File: src/rtl/fifo_stream_reader_if.sv
// Fifo read port plus outgoing valid/ready stream, bundled for the stream reader.
// No logic of its own: a pure signal bundle, zero latency.
// Backpressure travels on m_ready; the Fifo side has no backpressure beyond fifo_empty.
interface fifo_stream_reader_if #(
  parameter int DATA_W = 32
);
  // Fifo read side
  logic              fifo_empty;
  logic [DATA_W-1:0] fifo_data;
  logic              fifo_read;

  // Outgoing stream
  logic [DATA_W-1:0] m_data;
  logic              m_valid;
  logic              m_ready;
  logic              m_last;

  // The reader: pops the Fifo and sources the stream
  modport master (
    input  fifo_empty,
    input  fifo_data,
    input  m_ready,
    output fifo_read,
    output m_data,
    output m_valid,
    output m_last
  );

  // The surroundings: the Fifo plus the downstream consumer
  modport slave (
    output fifo_empty,
    output fifo_data,
    output m_ready,
    input  fifo_read,
    input  m_data,
    input  m_valid,
    input  m_last
  );
endinterface

File: src/rtl/fifo_stream_reader.sv
// Drains `length` words from a registered-output Fifo onto a valid/ready stream.
// Latency: first m_valid 2 cycles after the first fifo_read; then 1 word/cycle.
// Backpressure: m_ready low stalls the head word; a 2-entry skid buffer with credit-gated reads never overflows.
module fifo_stream_reader #(
  parameter int DATA_W = 32,
  parameter int LEN_W  = 16
) (
  input  logic             clk,
  input  logic             reset,
  input  logic             start,
  input  logic [LEN_W-1:0] length,
  output logic             busy,
  output logic             done,
  fifo_stream_reader_if.master bus
);

  typedef enum logic [1:0] {
    IDLE  = 2'd0,
    DRAIN = 2'd1,
    DONE  = 2'd2
  } state_t;

  localparam logic [LEN_W-1:0] ONE = {{(LEN_W-1){1'b0}}, 1'b1};

  state_t            state_q;
  state_t            state_d;

  logic [LEN_W-1:0]  len_q;
  logic [LEN_W-1:0]  issued_cnt;
  logic [LEN_W-1:0]  sent_cnt;

  // pending: a read was issued last cycle, its word is on fifo_data now
  logic              pending;
  logic [1:0]        buf_cnt;
  logic [DATA_W-1:0] buf0;   // head entry
  logic [DATA_W-1:0] buf1;

  logic              pop;
  logic              rd;
  logic [1:0]        occ;
  logic              last_beat;
  logic              start_burst;

  // Stream outputs, credit-gated read strobe and the handshake terms
  always_comb begin
    occ         = buf_cnt + {1'b0, pending};
    bus.m_valid = (buf_cnt != 2'd0);
    bus.m_data  = buf0;
    bus.m_last  = bus.m_valid && (sent_cnt == len_q - ONE);
    pop         = bus.m_valid && bus.m_ready;
    last_beat   = pop && (sent_cnt == len_q - ONE);
    start_burst = (state_q == IDLE) && start && (length != '0);
    // A slot freed by this cycle's pop can be re-used by this cycle's read
    rd = (state_q == DRAIN) && !bus.fifo_empty && (issued_cnt != len_q) &&
         (pop ? (occ < 2'd3) : (occ < 2'd2));
    bus.fifo_read = rd;
    busy = (state_q == DRAIN);
    done = (state_q == DONE);
  end

  // Next-state logic
  always_comb begin
    state_d = state_q;
    case (state_q)
      IDLE: begin
        if (start) begin
          state_d = (length == '0) ? DONE : DRAIN;
        end
      end
      DRAIN: begin
        if (last_beat) begin
          state_d = DONE;
        end
      end
      DONE: begin
        state_d = IDLE;
      end
      default: begin
        state_d = IDLE;
      end
    endcase
  end

  // State register
  always_ff @(posedge clk or negedge reset) begin
    if (!reset) begin
      state_q <= IDLE;
    end else begin
      state_q <= state_d;
    end
  end

  // Burst length latch plus issued/sent word counters
  always_ff @(posedge clk or negedge reset) begin
    if (!reset) begin
      len_q      <= '0;
      issued_cnt <= '0;
      sent_cnt   <= '0;
    end else if (start_burst) begin
      len_q      <= length;
      issued_cnt <= '0;
      sent_cnt   <= '0;
    end else if (state_q == DRAIN) begin
      if (rd) begin
        issued_cnt <= issued_cnt + ONE;
      end
      if (pop) begin
        sent_cnt <= sent_cnt + ONE;
      end
    end
  end

  // Track the read whose data arrives next cycle
  always_ff @(posedge clk or negedge reset) begin
    if (!reset) begin
      pending <= 1'b0;
    end else begin
      pending <= rd;
    end
  end

  // Two-entry skid buffer: capture arriving Fifo data, shift on pop
  always_ff @(posedge clk or negedge reset) begin
    if (!reset) begin
      buf_cnt <= 2'd0;
      buf0    <= '0;
      buf1    <= '0;
    end else begin
      case ({pending, pop})
        2'b01: begin
          buf0    <= buf1;
          buf_cnt <= buf_cnt - 2'd1;
        end
        2'b10: begin
          if (buf_cnt == 2'd0) begin
            buf0 <= bus.fifo_data;
          end else begin
            buf1 <= bus.fifo_data;
          end
          buf_cnt <= buf_cnt + 2'd1;
        end
        2'b11: begin
          // pop and capture together: occupancy unchanged, order kept
          if (buf_cnt == 2'd1) begin
            buf0 <= bus.fifo_data;
          end else begin
            buf0 <= buf1;
            buf1 <= bus.fifo_data;
          end
        end
        default: begin
        end
      endcase
    end
  end

  // Credit gating must keep an arriving word from landing on a full buffer
  a_no_overflow : assert property (@(posedge clk) disable iff (!reset)
    !(pending && !pop && (buf_cnt == 2'd2)));

  // Buffer occupancy stays within its two entries
  a_cnt_range : assert property (@(posedge clk) disable iff (!reset)
    buf_cnt != 2'd3);

endmodule

File: src/flat_wrapper.sv
// flat-port wrapper written by rule: the top's interface ports become plain ports
module fifo_stream_reader_flat 
#(
  parameter int DATA_W = 32,
  parameter int LEN_W  = 16
)
  (clk, reset, start, length, busy, done, bus_fifo_empty, bus_fifo_data, bus_m_ready, bus_fifo_read, bus_m_data, bus_m_valid, bus_m_last);
  fifo_stream_reader_if #(.DATA_W(DATA_W)) bus_i ();
  input  logic clk;
  input  logic reset;
  input  logic start;
  input  logic [LEN_W-1:0] length;
  output logic busy;
  output logic done;
  input wire logic [$bits(bus_i.fifo_empty)-1:0] bus_fifo_empty;
  input wire logic [$bits(bus_i.fifo_data)-1:0] bus_fifo_data;
  input wire logic [$bits(bus_i.m_ready)-1:0] bus_m_ready;
  output wire logic [$bits(bus_i.fifo_read)-1:0] bus_fifo_read;
  output wire logic [$bits(bus_i.m_data)-1:0] bus_m_data;
  output wire logic [$bits(bus_i.m_valid)-1:0] bus_m_valid;
  output wire logic [$bits(bus_i.m_last)-1:0] bus_m_last;
  assign bus_i.fifo_empty = bus_fifo_empty;
  assign bus_i.fifo_data = bus_fifo_data;
  assign bus_i.m_ready = bus_m_ready;
  assign bus_fifo_read = bus_i.fifo_read;
  assign bus_m_data = bus_i.m_data;
  assign bus_m_valid = bus_i.m_valid;
  assign bus_m_last = bus_i.m_last;
  fifo_stream_reader #(.DATA_W(DATA_W), .LEN_W(LEN_W)) u_core (.clk(clk), .reset(reset), .start(start), .length(length), .busy(busy), .done(done), .bus(bus_i));
endmodule
File: config.mk
export PLATFORM = asap7
export DESIGN_NAME = fifo_stream_reader_flat
export DESIGN_NICKNAME = d
export VERILOG_FILES = /design/src/rtl/fifo_stream_reader_if.sv /design/src/rtl/fifo_stream_reader.sv /design/src/flat_wrapper.sv
export SDC_FILE = /design/constraint.sdc
export NUM_CORES = 1
export LEC_CHECK = 0
export ABC_AREA = 0
export BUFFER_PORTS_ARGS = -buffer_cell BUFx2_ASAP7_75t_R
export CORE_ASPECT_RATIO = 1.75
export CORE_MARGIN = 2
export CORE_UTILIZATION = 52
export CORNER = TC
export CTS_BUF_LIST = BUFx8_ASAP7_75t_R BUFx16f_ASAP7_75t_R
export DETAILED_ROUTE_END_ITERATION = 7
export PLACE_DENSITY = 0.7
export SLEW_MARGIN = 5
export SYNTH_ARGS = -nofsm -noshare
export SYNTH_HDL_FRONTEND = slang
export SYNTH_SLANG_ARGS = --single-unit
File: constraint.sdc
# times in ps, capacitances in fF
create_clock -name clk -period 695 [get_ports clk]
set_input_delay 34.75 -clock clk [delete_from_list [all_inputs] [get_ports clk]]
set_output_delay 34.75 -clock clk [all_outputs]
set_load 3 [all_outputs]
# == Yosys cells after proc, flatten, opt, wreduce, memory -nomap -nowiden ==
# Index checks and enable logic that the tools add are counted.
# op_classes
muxes,18
n_addsub,6
reduce_logical,25
order_cmp,2
eq_ne,13
# op_table
operator,count
32-bit 2-to-1 mux,4
16-bit 2-to-1 mux,6
32-bit case mux with 3 select lines,1
32-bit case mux with 2 select lines,1
16-bit by 1-bit adder with 16-bit output (second input constant),2
16-bit == test,1
16-bit logical NOT,1
16-bit != test,1
16-bit nonzero test,1
16-bit by 1-bit subtractor with 16-bit output (second input constant),1
2-bit nonzero test,6
1-bit logical AND,8
2-bit case mux with 2 select lines,2
2-bit AND reduction,4
2-bit by 1-bit == test with 1-bit output (second input constant),3
2-bit == test (second input constant),3
2-bit 2-to-1 mux,3
2-bit != test (second input constant),3
2-bit logical NOT,2
2-bit less-than comparator (second input constant),2
2-bit by 1-bit != test with 1-bit output (second input constant),2
3-bit AND reduction,1
3-bit nonzero test,1
2-bit by 1-bit adder with 2-bit output,1
4 further kinds,4
# word_totals
input_bits,53
out_inout_bits,37
regBits,117
elab_cells,72

# == Logic depth before layout (Yosys ltp) ==
# Gate-level depths: netlist of run 1.
# logic_depth
word_depth,7
depth_mapped,9
depth_no_buf,8

# == Least setup slack after synthesis of run 1 ==
# Ideal clock, no wire load.
# synth_timing
path_type,register -> register
start,register u_core.len_q[2]
end,register u_core.state_q[1]
setup_slack_ps,345.2
arrival_ps,331.0
n_path_buf,1
setup_ps,18.8
period_less_slack_ps,349.8
stages_incl_launch_ff,9
required_ps,676.2
path_cell_list,DFFASRHQNx1 -> AND4x2 -> AND4x1 -> BUFx6f -> AND4x1 -> XNOR2x1 -> AND4x1 -> AND5x1 -> AO21x2
# synth_between
elab_chain_cells,5
# synth_rtl
item,line,rtl
start: declaration,fifo_stream_reader.sv:28,logic [LEN_W-1:0] len_q;
start signal: assignment,fifo_stream_reader.sv:100,len_q <= length;
16-bit by 1-bit subtractor with 16-bit output,fifo_stream_reader.sv:51,last_beat = pop && (sent_cnt == len_q - ONE);
16-bit == test,fifo_stream_reader.sv:51,
1-bit logical AND,fifo_stream_reader.sv:51,
2-bit by 1-bit != test with 1-bit output (no source line),-,
2-bit AND reduction (no source line),-,
end signal: assignment,fifo_stream_reader.sv:89,state_q <= state_d;
end: declaration,fifo_stream_reader.sv:25,state_t state_q;
# No other way between the ends.
# A chain may end at the register's enable or synchronous reset.

# == Final worst setup path of run 1 ==
# layout_timing
start,register u_core.len_q[2]
end,output port bus_m_last
# layout_between
elab_chain_cells,3
# layout_rtl
item,line,rtl
16-bit by 1-bit subtractor with 16-bit output,fifo_stream_reader.sv:49,bus.m_last = bus.m_valid && (sent_cnt == len_q - ONE);
16-bit == test,fifo_stream_reader.sv:49,
1-bit logical AND,fifo_stream_reader.sv:49,
end: declaration,flat_wrapper.sv:21,output wire logic [$bits(bus_i.m_last)-1:0] bus_m_last;
# No other way between the ends.

==> impl_metrics.tcl, run 1 <==
set metrics [dict create \
    status "completed" \
    critPathBufInv 1 \
    dp_hpwl_um 1390 \
    die_h_um 21.5 \
    holdPathStages 3 \
    die_x_um 14.0 \
    setup_viol 0 \
    place_congestion 0.561 \
    postSynthCellCount 601 \
    crit_type "reg2out" \
    cpMaxStageDelayCell "DFFASRHQNx1" \
    clock.fmax_mhz 2180 \
    yosysMostFrequentCell "DFFASRHQNx1" \
    peakVddDrop_mv 5.06 \
    hold_buffers 90 \
    p_per_area_nw_per_um2 10800 \
    drv_slew 0 \
    leakagePower_uw 0.0807 \
    drv_cap 0 \
    antenna_left 0 \
    placementRows 64 \
    wl_um 1970 \
    cts_post_setup_buffers_inserted 0 \
    synth_top_cells_by_count "DFFASRHQNx1 (117), AO21x1 (54), NOR2x1 (51)" \
    post-route-util 0.685 \
    crit_arrival_ps 423 \
    finalPower_uw 1280 \
    synth.distinct_cells 32 \
    synth_area_leaders "DFFASRHQNx1 (49%), XOR2x2 (5.4%), AO21x1 (5.2%)" \
    min_period_ps 458 \
    cts_max_path_buffers 2 \
    grt_usage 0.0809 \
    ys_seq_area_frac 0.485 \
    rsz0062_at_grt "false" \
    end_kind "output pin" \
    hold_slack_ps 1.70 \
    tns_ps 0 \
    synth.largest_area_cell "DFFASRHQNx1" \
    min_period_over_period 0.659 \
    crit_path_frequent_cell "AND4x1" \
    ys_seq_elements 117 \
    cp_top_family "simple AND/OR/NAND/NOR gates" \
    postSynthAreaPerCell_um2 0.152 \
    die-area_um2 302 \
    cts_tree "built" \
    hold_class "in2reg" \
    report.final.hold_viol_count 0 \
    area_growth_pct 28.7 \
    nets 939 \
    start_util 0.532 \
    relSlewSlack 0.206 \
    yosys_warnings 1 \
    htree_levels 4 \
    overflow 0 \
    crit_path_max_incr_delay_ps 75 \
    worst_pin_slew_ps 254 \
    drt-initial-drc-count 153 \
    grt_max_degree 76 \
    drc 0 \
    synth_top_area_share 0.485 \
    numPortBuffers 89 \
    detail_route.wl_per_cell_um 1.92 \
    dr_total_vias 6567 \
    fillers 891 \
    grt_first_pass_wirelength_um 3190 \
    ctsResizeCount 0 \
    layout-drive-gt1-share 0.378 \
    clock_skew_ps 7.25 \
    tritoncts_num_sinks 117 \
    ios 90 \
    root_buffer "BUFx8" \
    dr.pass1.iters 4 \
    reg2reg_setup_slack_ps 312 \
    dominantRegCellSynth "DFFASRHQNx1" \
    cp-start-kind "flop" \
    worstRegToRegCells 7 \
    clk_pin_slew_ps 12 \
    cts_buffers 17 \
    ys_async_sr_fraction 1.00 \
    vias_per_cell 6.40 \
    synth_area_um2 91.4 \
    grt_pass1_vias 6406 \
    clk_latency_ps 79 \
    design.core.area_um2 172 \
    path_depth 7 \
    critPathMaxFanout 8 \
    crit_path_cell_trace "AND4x2 > AND4x1 > AND4x1 > XNOR2x1 > AND4x1 > AND4x2 > BUFx2" \
    insertedDiodeCount 0 \
    worstPathRequired_ps 660 \
]
## state kept, by name, indices dropped and copies added (netlist names)
name / flops
u_core.bus.m_data: 32
u_core.state_q: 2
u_core.buf_cnt: 2
u_core.issued_cnt: 16
u_core.sent_cnt: 16
u_core.pending: 1
u_core.len_q: 16
u_core.buf1: 32
## cell usage in the layout, fill, tap and decap left out, types with 2 or more instances in the layout
cell type / instances
NOR2x1: 51
BUFx8: 2
AND4x2: 3
OA21x2: 6
INVx3: 3
OR2x2: 7
AND5x1: 4
INVx4: 5
TIEHIx1: 117
AND2x2: 17
OAI21x1: 13
AND4x1: 8
XNOR2x2: 17
INVx2: 3
OR5x1: 6
XOR2x2: 31
BUFx3: 4
OA211x2: 38
NOR3x1: 3
BUFx2: 181
OR3x1: 16
INVx1: 49
DFFASRHQNx1: 117
AOI21x1: 33
OR4x1: 11
NAND2x1: 46
BUFx16f: 16
AO21x1: 54
AND3x1: 28
## per-layer routing
layer  routed length [um]  vias to the layer above  part of all wire  track usage
M7                      0                        -                 0            0
M6                      0                        0                 0            0
M5                     75                        0             0.038       0.0268
M4                    138                       67             0.070       0.0254
M3                   1090                      323              0.55        0.179
M2                    670                     3693              0.34        0.160
M1                      -                     2484                 -            -
## worst paths after layout
kind / startpoint / endpoint
max: u_core.len_q[2] / bus_m_last
min: bus_fifo_data[3] / u_core.buf1[3]
max reg2reg: u_core.len_q[10] / u_core.issued_cnt[12]
min reg2reg: u_core.bus.m_data[28] / u_core.bus.m_data[28]
max in group asynchronous: reset / u_core.buf1[18]
min in group asynchronous: reset / u_core.bus.m_data[24]
## worst register-to-register path, stage by stage (launching register included)
cell         delay [ps]
DFFASRHQNx1          84
XOR2x2               40
OR4x1                37
OR5x1                41
OAI21x1              60
NOR3x1               43
XNOR2x2              37
AND2x2               19
## area by class of cell
cell class / instances / area (um2) / area share
tie: 117 / 5.12 / 0.0435
multi-input combinational: 398 / 42.1 / 0.358
clock inverter: 13 / 1.04 / 0.00880
inverter: 49 / 2.16 / 0.0183
timing repair buffer: 186 / 13.7 / 0.116
tap: 128 / 3.73 / 0.0317
clock buffer: 18 / 5.48 / 0.0466
sequential: 117 / 44.4 / 0.377
## cells by family (layout without fill, tap and decap cells)
kind of cell    after synthesis  after routing  share of synthesized area
buf+inv                      85            266                     0.0539
flops                       117            117                      0.485
compound gates              146            146                      0.169
simple gates                202            202                      0.204
other cells                   1            117                   0.000479
xor+xnor                     50             50                     0.0881
## report_power, final
| group | total (uW) | switching, uW | leakage (uW) | internal, uW |
|---|---|---|---|---|
| registers | 461 | 112 | 0.0213 | 349 |
| logic | 540 | 248 | 0.0496 | 291 |
| clock network | 275 | 101 | 0.00981 | 174 |
| total | 1280 | 461 | 0.0807 | 814 |
## metrics by stage
stage	instance area, um2	setup WS (ps)	instances
3_5_place_dp	104	314	902
2_1_floorplan	96.5	345	717
6_report	118	237	1026
5_1_grt	118	223	1026
3_3_place_gp	104	318	902
4_1_cts	117	237	1023
No activity file was read; power rests on OpenSTA's default activity.
==> run 2: changes to the inputs <==
Settings changed: ABC_AREA 0 to 1, PLACE_DENSITY 0.7 to 0.72.
Clock period 695 ps to 370 ps, I/O delays scaled along.
==> run 2 against run 1 <==
  * The flow now finishes with violations (setup timing)
  * First-iteration DRC count is 31% higher
  * Clock power is 97% higher
  * Worst hold slack better by 0.51 ps
  * Sequential power is 43% higher
  * Critical path type unchanged
  * Largest cell class is now multi-input gates
==> impl_metrics.tcl, run 2 <==
set metrics [dict create \
    status "complete, but fails checks" \
    violations "setup timing" \
    critPathBufInv 3 \
    antenna_left 0 \
    dominantRegCellSynth "DFFASRHQNx1" \
    overflow 0 \
    startpoint "u_core.len_q[3]" \
    synth.largest_area_cell "DFFASRHQNx1" \
    end_kind "output pin" \
    clk_pin_slew_ps 12 \
    crit_path_max_incr_delay_ps 71 \
    drc 0 \
    peakVddDrop_mv 9.84 \
    rr_startpoint "u_core.len_q[2]" \
    htree_levels 4 \
    worstRegToRegCells 11 \
    hold_class "in2reg" \
    die_x_um 14.9 \
    relSlewSlack 0.395 \
    hold_slack_ps 2.21 \
    min_from "length[4]" \
    start_util 0.528 \
    crit_path_frequent_cell "BUFx3" \
    clock.fmax_mhz 2480 \
    cts_tree "built" \
    drt-initial-drc-count 201 \
    yosysMostFrequentCell "NOR2x1" \
    final_common_cell "BUFx2" \
    ys_async_sr_fraction 1.00 \
    holdPathStages 4 \
    synth_area_um2 108 \
    synth_top_area_share 0.409 \
    worstPathRequired_ps 352 \
    detail_route.wl_per_cell_um 1.71 \
    nets 1203 \
    ios 90 \
    placementRows 70 \
    final_area_um2 143 \
    min_period_ps 404 \
    root_buffer "BUFx8" \
    worst_pin_slew_ps 194 \
    grt_pass1_vias 7744 \
    place_congestion 0.552 \
    synth_top_cells_by_count "NOR2x1 (124), DFFASRHQNx1 (117), INVx1 (96)" \
    min_period_over_period 1.09 \
    final_cell_mix "BUFx2 (238), NOR2x1 (123), DFFASRHQNx1 (117), TIEHIx1 (117), INVx1 (93)" \
    postSynthAreaPerCell_um2 0.142 \
    clk_latency_ps 79 \
    worstReg2RegEnd "u_core.issued_cnt[5]" \
    layout-drive-gt1-share 0.376 \
    area_growth_pct 32.2 \
    report.final.hold_viol_count 0 \
    clock_skew_ps 6.82 \
    dr.pass1.iters 4 \
    numPortBuffers 89 \
    die_h_um 23.1 \
    ys_seq_area_frac 0.409 \
    postSynthCellCount 764 \
    vias_per_cell 6.09 \
    drv_cap 0 \
    grt_usage 0.0794 \
    design.core.area_um2 205 \
    dr_total_vias 7920 \
    die-area_um2 344 \
    crit_end "bus_m_last" \
    grt_first_pass_wirelength_um 3670 \
    reg2reg_setup_slack_ps 17 \
    cpMaxStageDelayCell "DFFASRHQNx1" \
    rsz0062_at_grt "true" \
    cts_buffers 17 \
    p_per_area_nw_per_um2 15000 \
    path_depth 10 \
    synth.distinct_cells 38 \
    crit_path_cell_trace "BUFx3 > NAND3x1 > NOR2x2 > BUFx3 > AOI21x1 > OAI21x1 > NAND2x1 > NAND3x1 > NOR3x1 > BUFx3" \
    insertedDiodeCount 0 \
    cp-start-kind "flop" \
    finalPower_uw 2150 \
    setup_viol 1 \
    cp_top_family "simple AND/OR/NAND/NOR gates" \
    wl_um 2230 \
    crit_type "reg2out" \
    ys_seq_elements 117 \
    tritoncts_num_sinks 117 \
    cts_max_path_buffers 2 \
    leakagePower_uw 0.110 \
    place_area_um2 123 \
    crit_arrival_ps 385 \
    grt_max_degree 80 \
    yosys_warnings 1 \
    drv_slew 0 \
    critPathMaxFanout 5 \
    timing.final.ws_setup_ps -33.9 \
    synth_area_leaders "DFFASRHQNx1 (41%), NOR2x1 (10%), AO21x1 (7.0%)" \
    dp_hpwl_um 1610 \
]
-- run 2: cell types whose count changed after synthesis, sizes merged, moves of 12 or more --
cell | previous run | this run
AO21 | 55 | 87
INV | 49 | 100
OA211 | 38 | 0
NOR2 | 51 | 132
NAND2 | 47 | 59
XOR2 | 32 | 19
OA22 | 0 | 32
AOI21 | 33 | 14
NAND3 | 0 | 27
OAI21 | 13 | 41
-- run 2: power breakdown --
group | internal (uW) | switching [uW]
Combinational | 470 | 478
Sequential | 559 | 101
Clock | 357 | 184
Total | 1390 | 764
-- run 2: what timing repair did --
| action | CTS | global route |
|---|---|---|
| endpoints found under the setup margin | 2 | 2 |
| setup buffers | 18 | 7 |
| gates resized for setup | 5 | 4 |
| hold buffers | 151 | 1 |
| endpoints found under the hold margin | 121 | 1 |
| pin swaps | 9 | 15 |
-- run 2: worst register-to-register path: cells and delay by family (launching register included) --
kind,cells,stage delay (ps)
flops,1,77
simple gates,3,48
compound gates,2,50
buf+inv,5,120
xor+xnor,1,34
-- run 2: cell type report --
cell class,count,area [um2]
Multi-Input combinational cell,509,56.2
Fill cell,1045,61.9
Tie cell,117,5.12
Sequential cell,117,44.4
Clock inverter,8,0.612
Clock buffer,22,6.18
Inverter,100,4.49
Tap cell,140,4.08
Timing Repair Buffer,288,22.1
-- run 2: through the flow --
step,TNS (ps),util,std cells,setup WS [ps]
6_report,-33.9,0.698,1301,-33.9
5_1_grt,-48.0,0.698,1301,-48.0
2_1_floorplan,0,-,880,62.7
3_3_place_gp,0,0.599,1095,21.5
3_5_place_dp,0,0.599,1095,19.8
4_1_cts,-38.9,0.694,1294,-38.9
-- run 2: routing by layer --
layer | part of all wire | track usage | wire length, um
M2 | 0.34 | 0.153 | 752
M3 | 0.56 | 0.186 | 1250
M4 | 0.067 | 0.0169 | 150
M5 | 0.025 | 0.0222 | 56
M6 | 0.00045 | 0.000177 | 1
M7 | 0.0054 | 0.00359 | 12
-- run 2: logic make-up (layout without fill, tap and decap cells) --
| group | Yosys count | after routing | synth area share |
|---|---|---|---|
| flip-flops | 117 | 117 | 0.409 |
| AND/OR/NAND/NOR | 279 | 279 | 0.268 |
| AO/OA/AOI/OAI | 193 | 193 | 0.193 |
| other | 1 | 117 | 0.000404 |
| XOR/XNOR | 37 | 37 | 0.0555 |
| buffers and inverters | 137 | 418 | 0.0731 |
-- run 2: worst min-delay path by stage --
stage | to | slack, ps
after global routing | u_core.len_q[4] | 0.8
after global placement | u_core.bus.m_data[8] | 38
after floorplan | u_core.buf1[0] | -3
after detailed placement | u_core.bus.m_data[8] | 38
after CTS | u_core.buf1[17] | 0.02
final | u_core.len_q[4] | 2
==> run 3: changes to the inputs <==
Settings changed: CORE_MARGIN 2 to not set, CORE_UTILIZATION 52 to 45, PLACE_DENSITY 0.72 to 0.64.
==> run 3 against run 2 <==
  * The flow still finishes with violations (setup timing)
  * Sequential power about the same
  * Final cell count rose by 2.0%
  * Wire length shrank 2.2%
  * Critical path depth shrank 1
  * Via count down 0.97%
  * Largest cell class unchanged
==> impl_metrics.tcl, run 3 (synthesis results as in run 2) <==
set metrics [dict create \
    status "complete, but fails checks" \
    violations "setup timing" \
    reg2reg_setup_slack_ps 31 \
    area_growth_pct 33.5 \
    relSlewSlack 0.259 \
    die_h_um 22.5 \
    final_common_cell "BUFx2" \
    final_cell_mix "BUFx2 (248), NOR2x1 (122), DFFASRHQNx1 (117), TIEHIx1 (117), INVx1 (96)" \
    place_congestion 0.540 \
    crit_path_cell_trace "BUFx6f > NAND3x2 > BUFx6f > XOR2x2 > XOR2x2 > NAND2x1 > OR4x1 > NOR3x1 > BUFx3" \
    htree_levels 4 \
    clock_skew_ps 7.96 \
    drc 0 \
    die-area_um2 309 \
    worstPathRequired_ps 352 \
    grt_usage 0.0900 \
    tritoncts_num_sinks 117 \
    grt_first_pass_wirelength_um 3570 \
    grt_max_degree 65 \
    clock.fmax_mhz 2480 \
    crit_type "reg2out" \
    dr_wl_m4_um 112 \
    drv_slew 0 \
    wl_um 2180 \
    cts_buffers 17 \
    insertedDiodeCount 0 \
    wl_m2_um 759 \
    final_cells 1327 \
    die_x_um 13.7 \
    grt_pass1_vias 7649 \
    hold_class "in2async" \
    placed_cells 1106 \
    layout-drive-gt1-share 0.383 \
    worstRegToRegCells 10 \
    drv_cap 0 \
    wl_m3_um 1230 \
    rsz0062_at_grt "true" \
    p_per_area_nw_per_um2 14600 \
    end_kind "output pin" \
    report.final.hold_viol_count 0 \
    crit_path_max_incr_delay_ps 75 \
    design.core.area_um2 236 \
    peakVddDrop_mv 5.29 \
    post-route-util 0.612 \
    overflow 0 \
    timing.final.ws_setup_ps -33.4 \
    detail_route.wl_per_cell_um 1.64 \
    critPathMaxFanout 4 \
    dp_hpwl_um 1560 \
    clk_latency_ps 79 \
    crit_arrival_ps 385 \
    cts_tree "built" \
    leakagePower_uw 0.112 \
    start_util 0.459 \
    vias_per_cell 5.91 \
    setup_viol 1 \
    numPortBuffers 89 \
    clk_pin_slew_ps 12 \
    nets 1218 \
    ios 90 \
    fillers 1290 \
    cp-start-kind "flop" \
    cpMaxStageDelayCell "DFFASRHQNx1" \
    min_period_ps 403 \
    dr.pass1.iters 3 \
    antenna_left 0 \
    placementRows 75 \
    cts_max_path_buffers 2 \
    root_buffer "BUFx8" \
    worst_pin_slew_ps 237 \
    min_period_over_period 1.09 \
    dr_total_vias 7843 \
    drt-initial-drc-count 112 \
]
[run 3: routing by layer]
layer | share of wire | GRT usage | vias to the layer above
M1 | - | - | 3160
M2 | 0.35 | 0.169 | 4366
M3 | 0.57 | 0.211 | 261
M4 | 0.051 | 0.0210 | 56
M5 | 0.033 | 0.0329 | 0
M6 | 0 | 0 | 0
M7 | 0 | 0 | -
[run 3: power breakdown]
part / switching, uW / total (uW) / leakage, uW / internal, uW
Combinational: 472 / 940 / 0.0818 / 468
Clock: 184 / 515 / 0.00967 / 331
Sequential: 99.9 / 659 / 0.0209 / 559
[run 3: area by class of cell]
| type | instances | area [um2] | area share |
|---|---|---|---|
| tie | 117 | 5.12 | 0.0354 |
| multi-input combinational | 509 | 56.2 | 0.389 |
| tap | 150 | 4.37 | 0.0303 |
| sequential | 117 | 44.4 | 0.307 |
| clock inverter | 12 | 0.787 | 0.00545 |
| clock buffer | 19 | 5.66 | 0.0391 |
| timing repair buffer | 303 | 23.6 | 0.163 |
| inverter | 100 | 4.48 | 0.0310 |
[run 3: worst max-delay path, delay by kind of cell (launching register included)]
| family | cells | cell delay (ps) |
|---|---|---|
| XOR/XNOR | 2 | 60 |
| buffers and inverters | 3 | 76 |
| flip-flops | 1 | 75 |
| AND/OR/NAND/NOR | 4 | 92 |
[run 3: worst paths after layout]
path                                            start                     to
worst max-delay path                  u_core.len_q[0]             bus_m_last
worst min-delay path                            reset   u_core.issued_cnt[0]
worst max register to register        u_core.len_q[0]   u_core.issued_cnt[0]
worst min register to register  u_core.bus.m_data[13]  u_core.bus.m_data[13]
max in group asynchronous                       reset   u_core.bus.m_data[7]
min in group clk                       bus_fifo_empty         u_core.pending
[run 3: repair_timing]
action / 4_1_cts / 5_1_grt
gates resized for setup: 8 / 2
setup buffers: 23 / 5
setup endpoints to repair: 1 / 2
hold endpoints to repair: 131 / 2
pin swaps: 18 / 9
hold buffers: 160 / 2
[run 3: per-stage QoR]
| step | power, uW | hold WS [ps] | instance area [um2] | setup slack [ps] | TNS (ps) |
|---|---|---|---|---|---|
| after detailed placement | 1510 | 41.9 | 123 | 22.4 | 0 |
| after CTS | 2120 | 0.0580 | 144 | -33.8 | -33.8 |
| after global placement | 1510 | 41.6 | 123 | 25.9 | 0 |
| after global routing | 2190 | 0.591 | 145 | -45.5 | -45.5 |
| after floorplan | 1370 | -2.66 | 113 | 62.7 | 0 |
| final | 2110 | 1.35 | 145 | -33.4 | -33.4 |
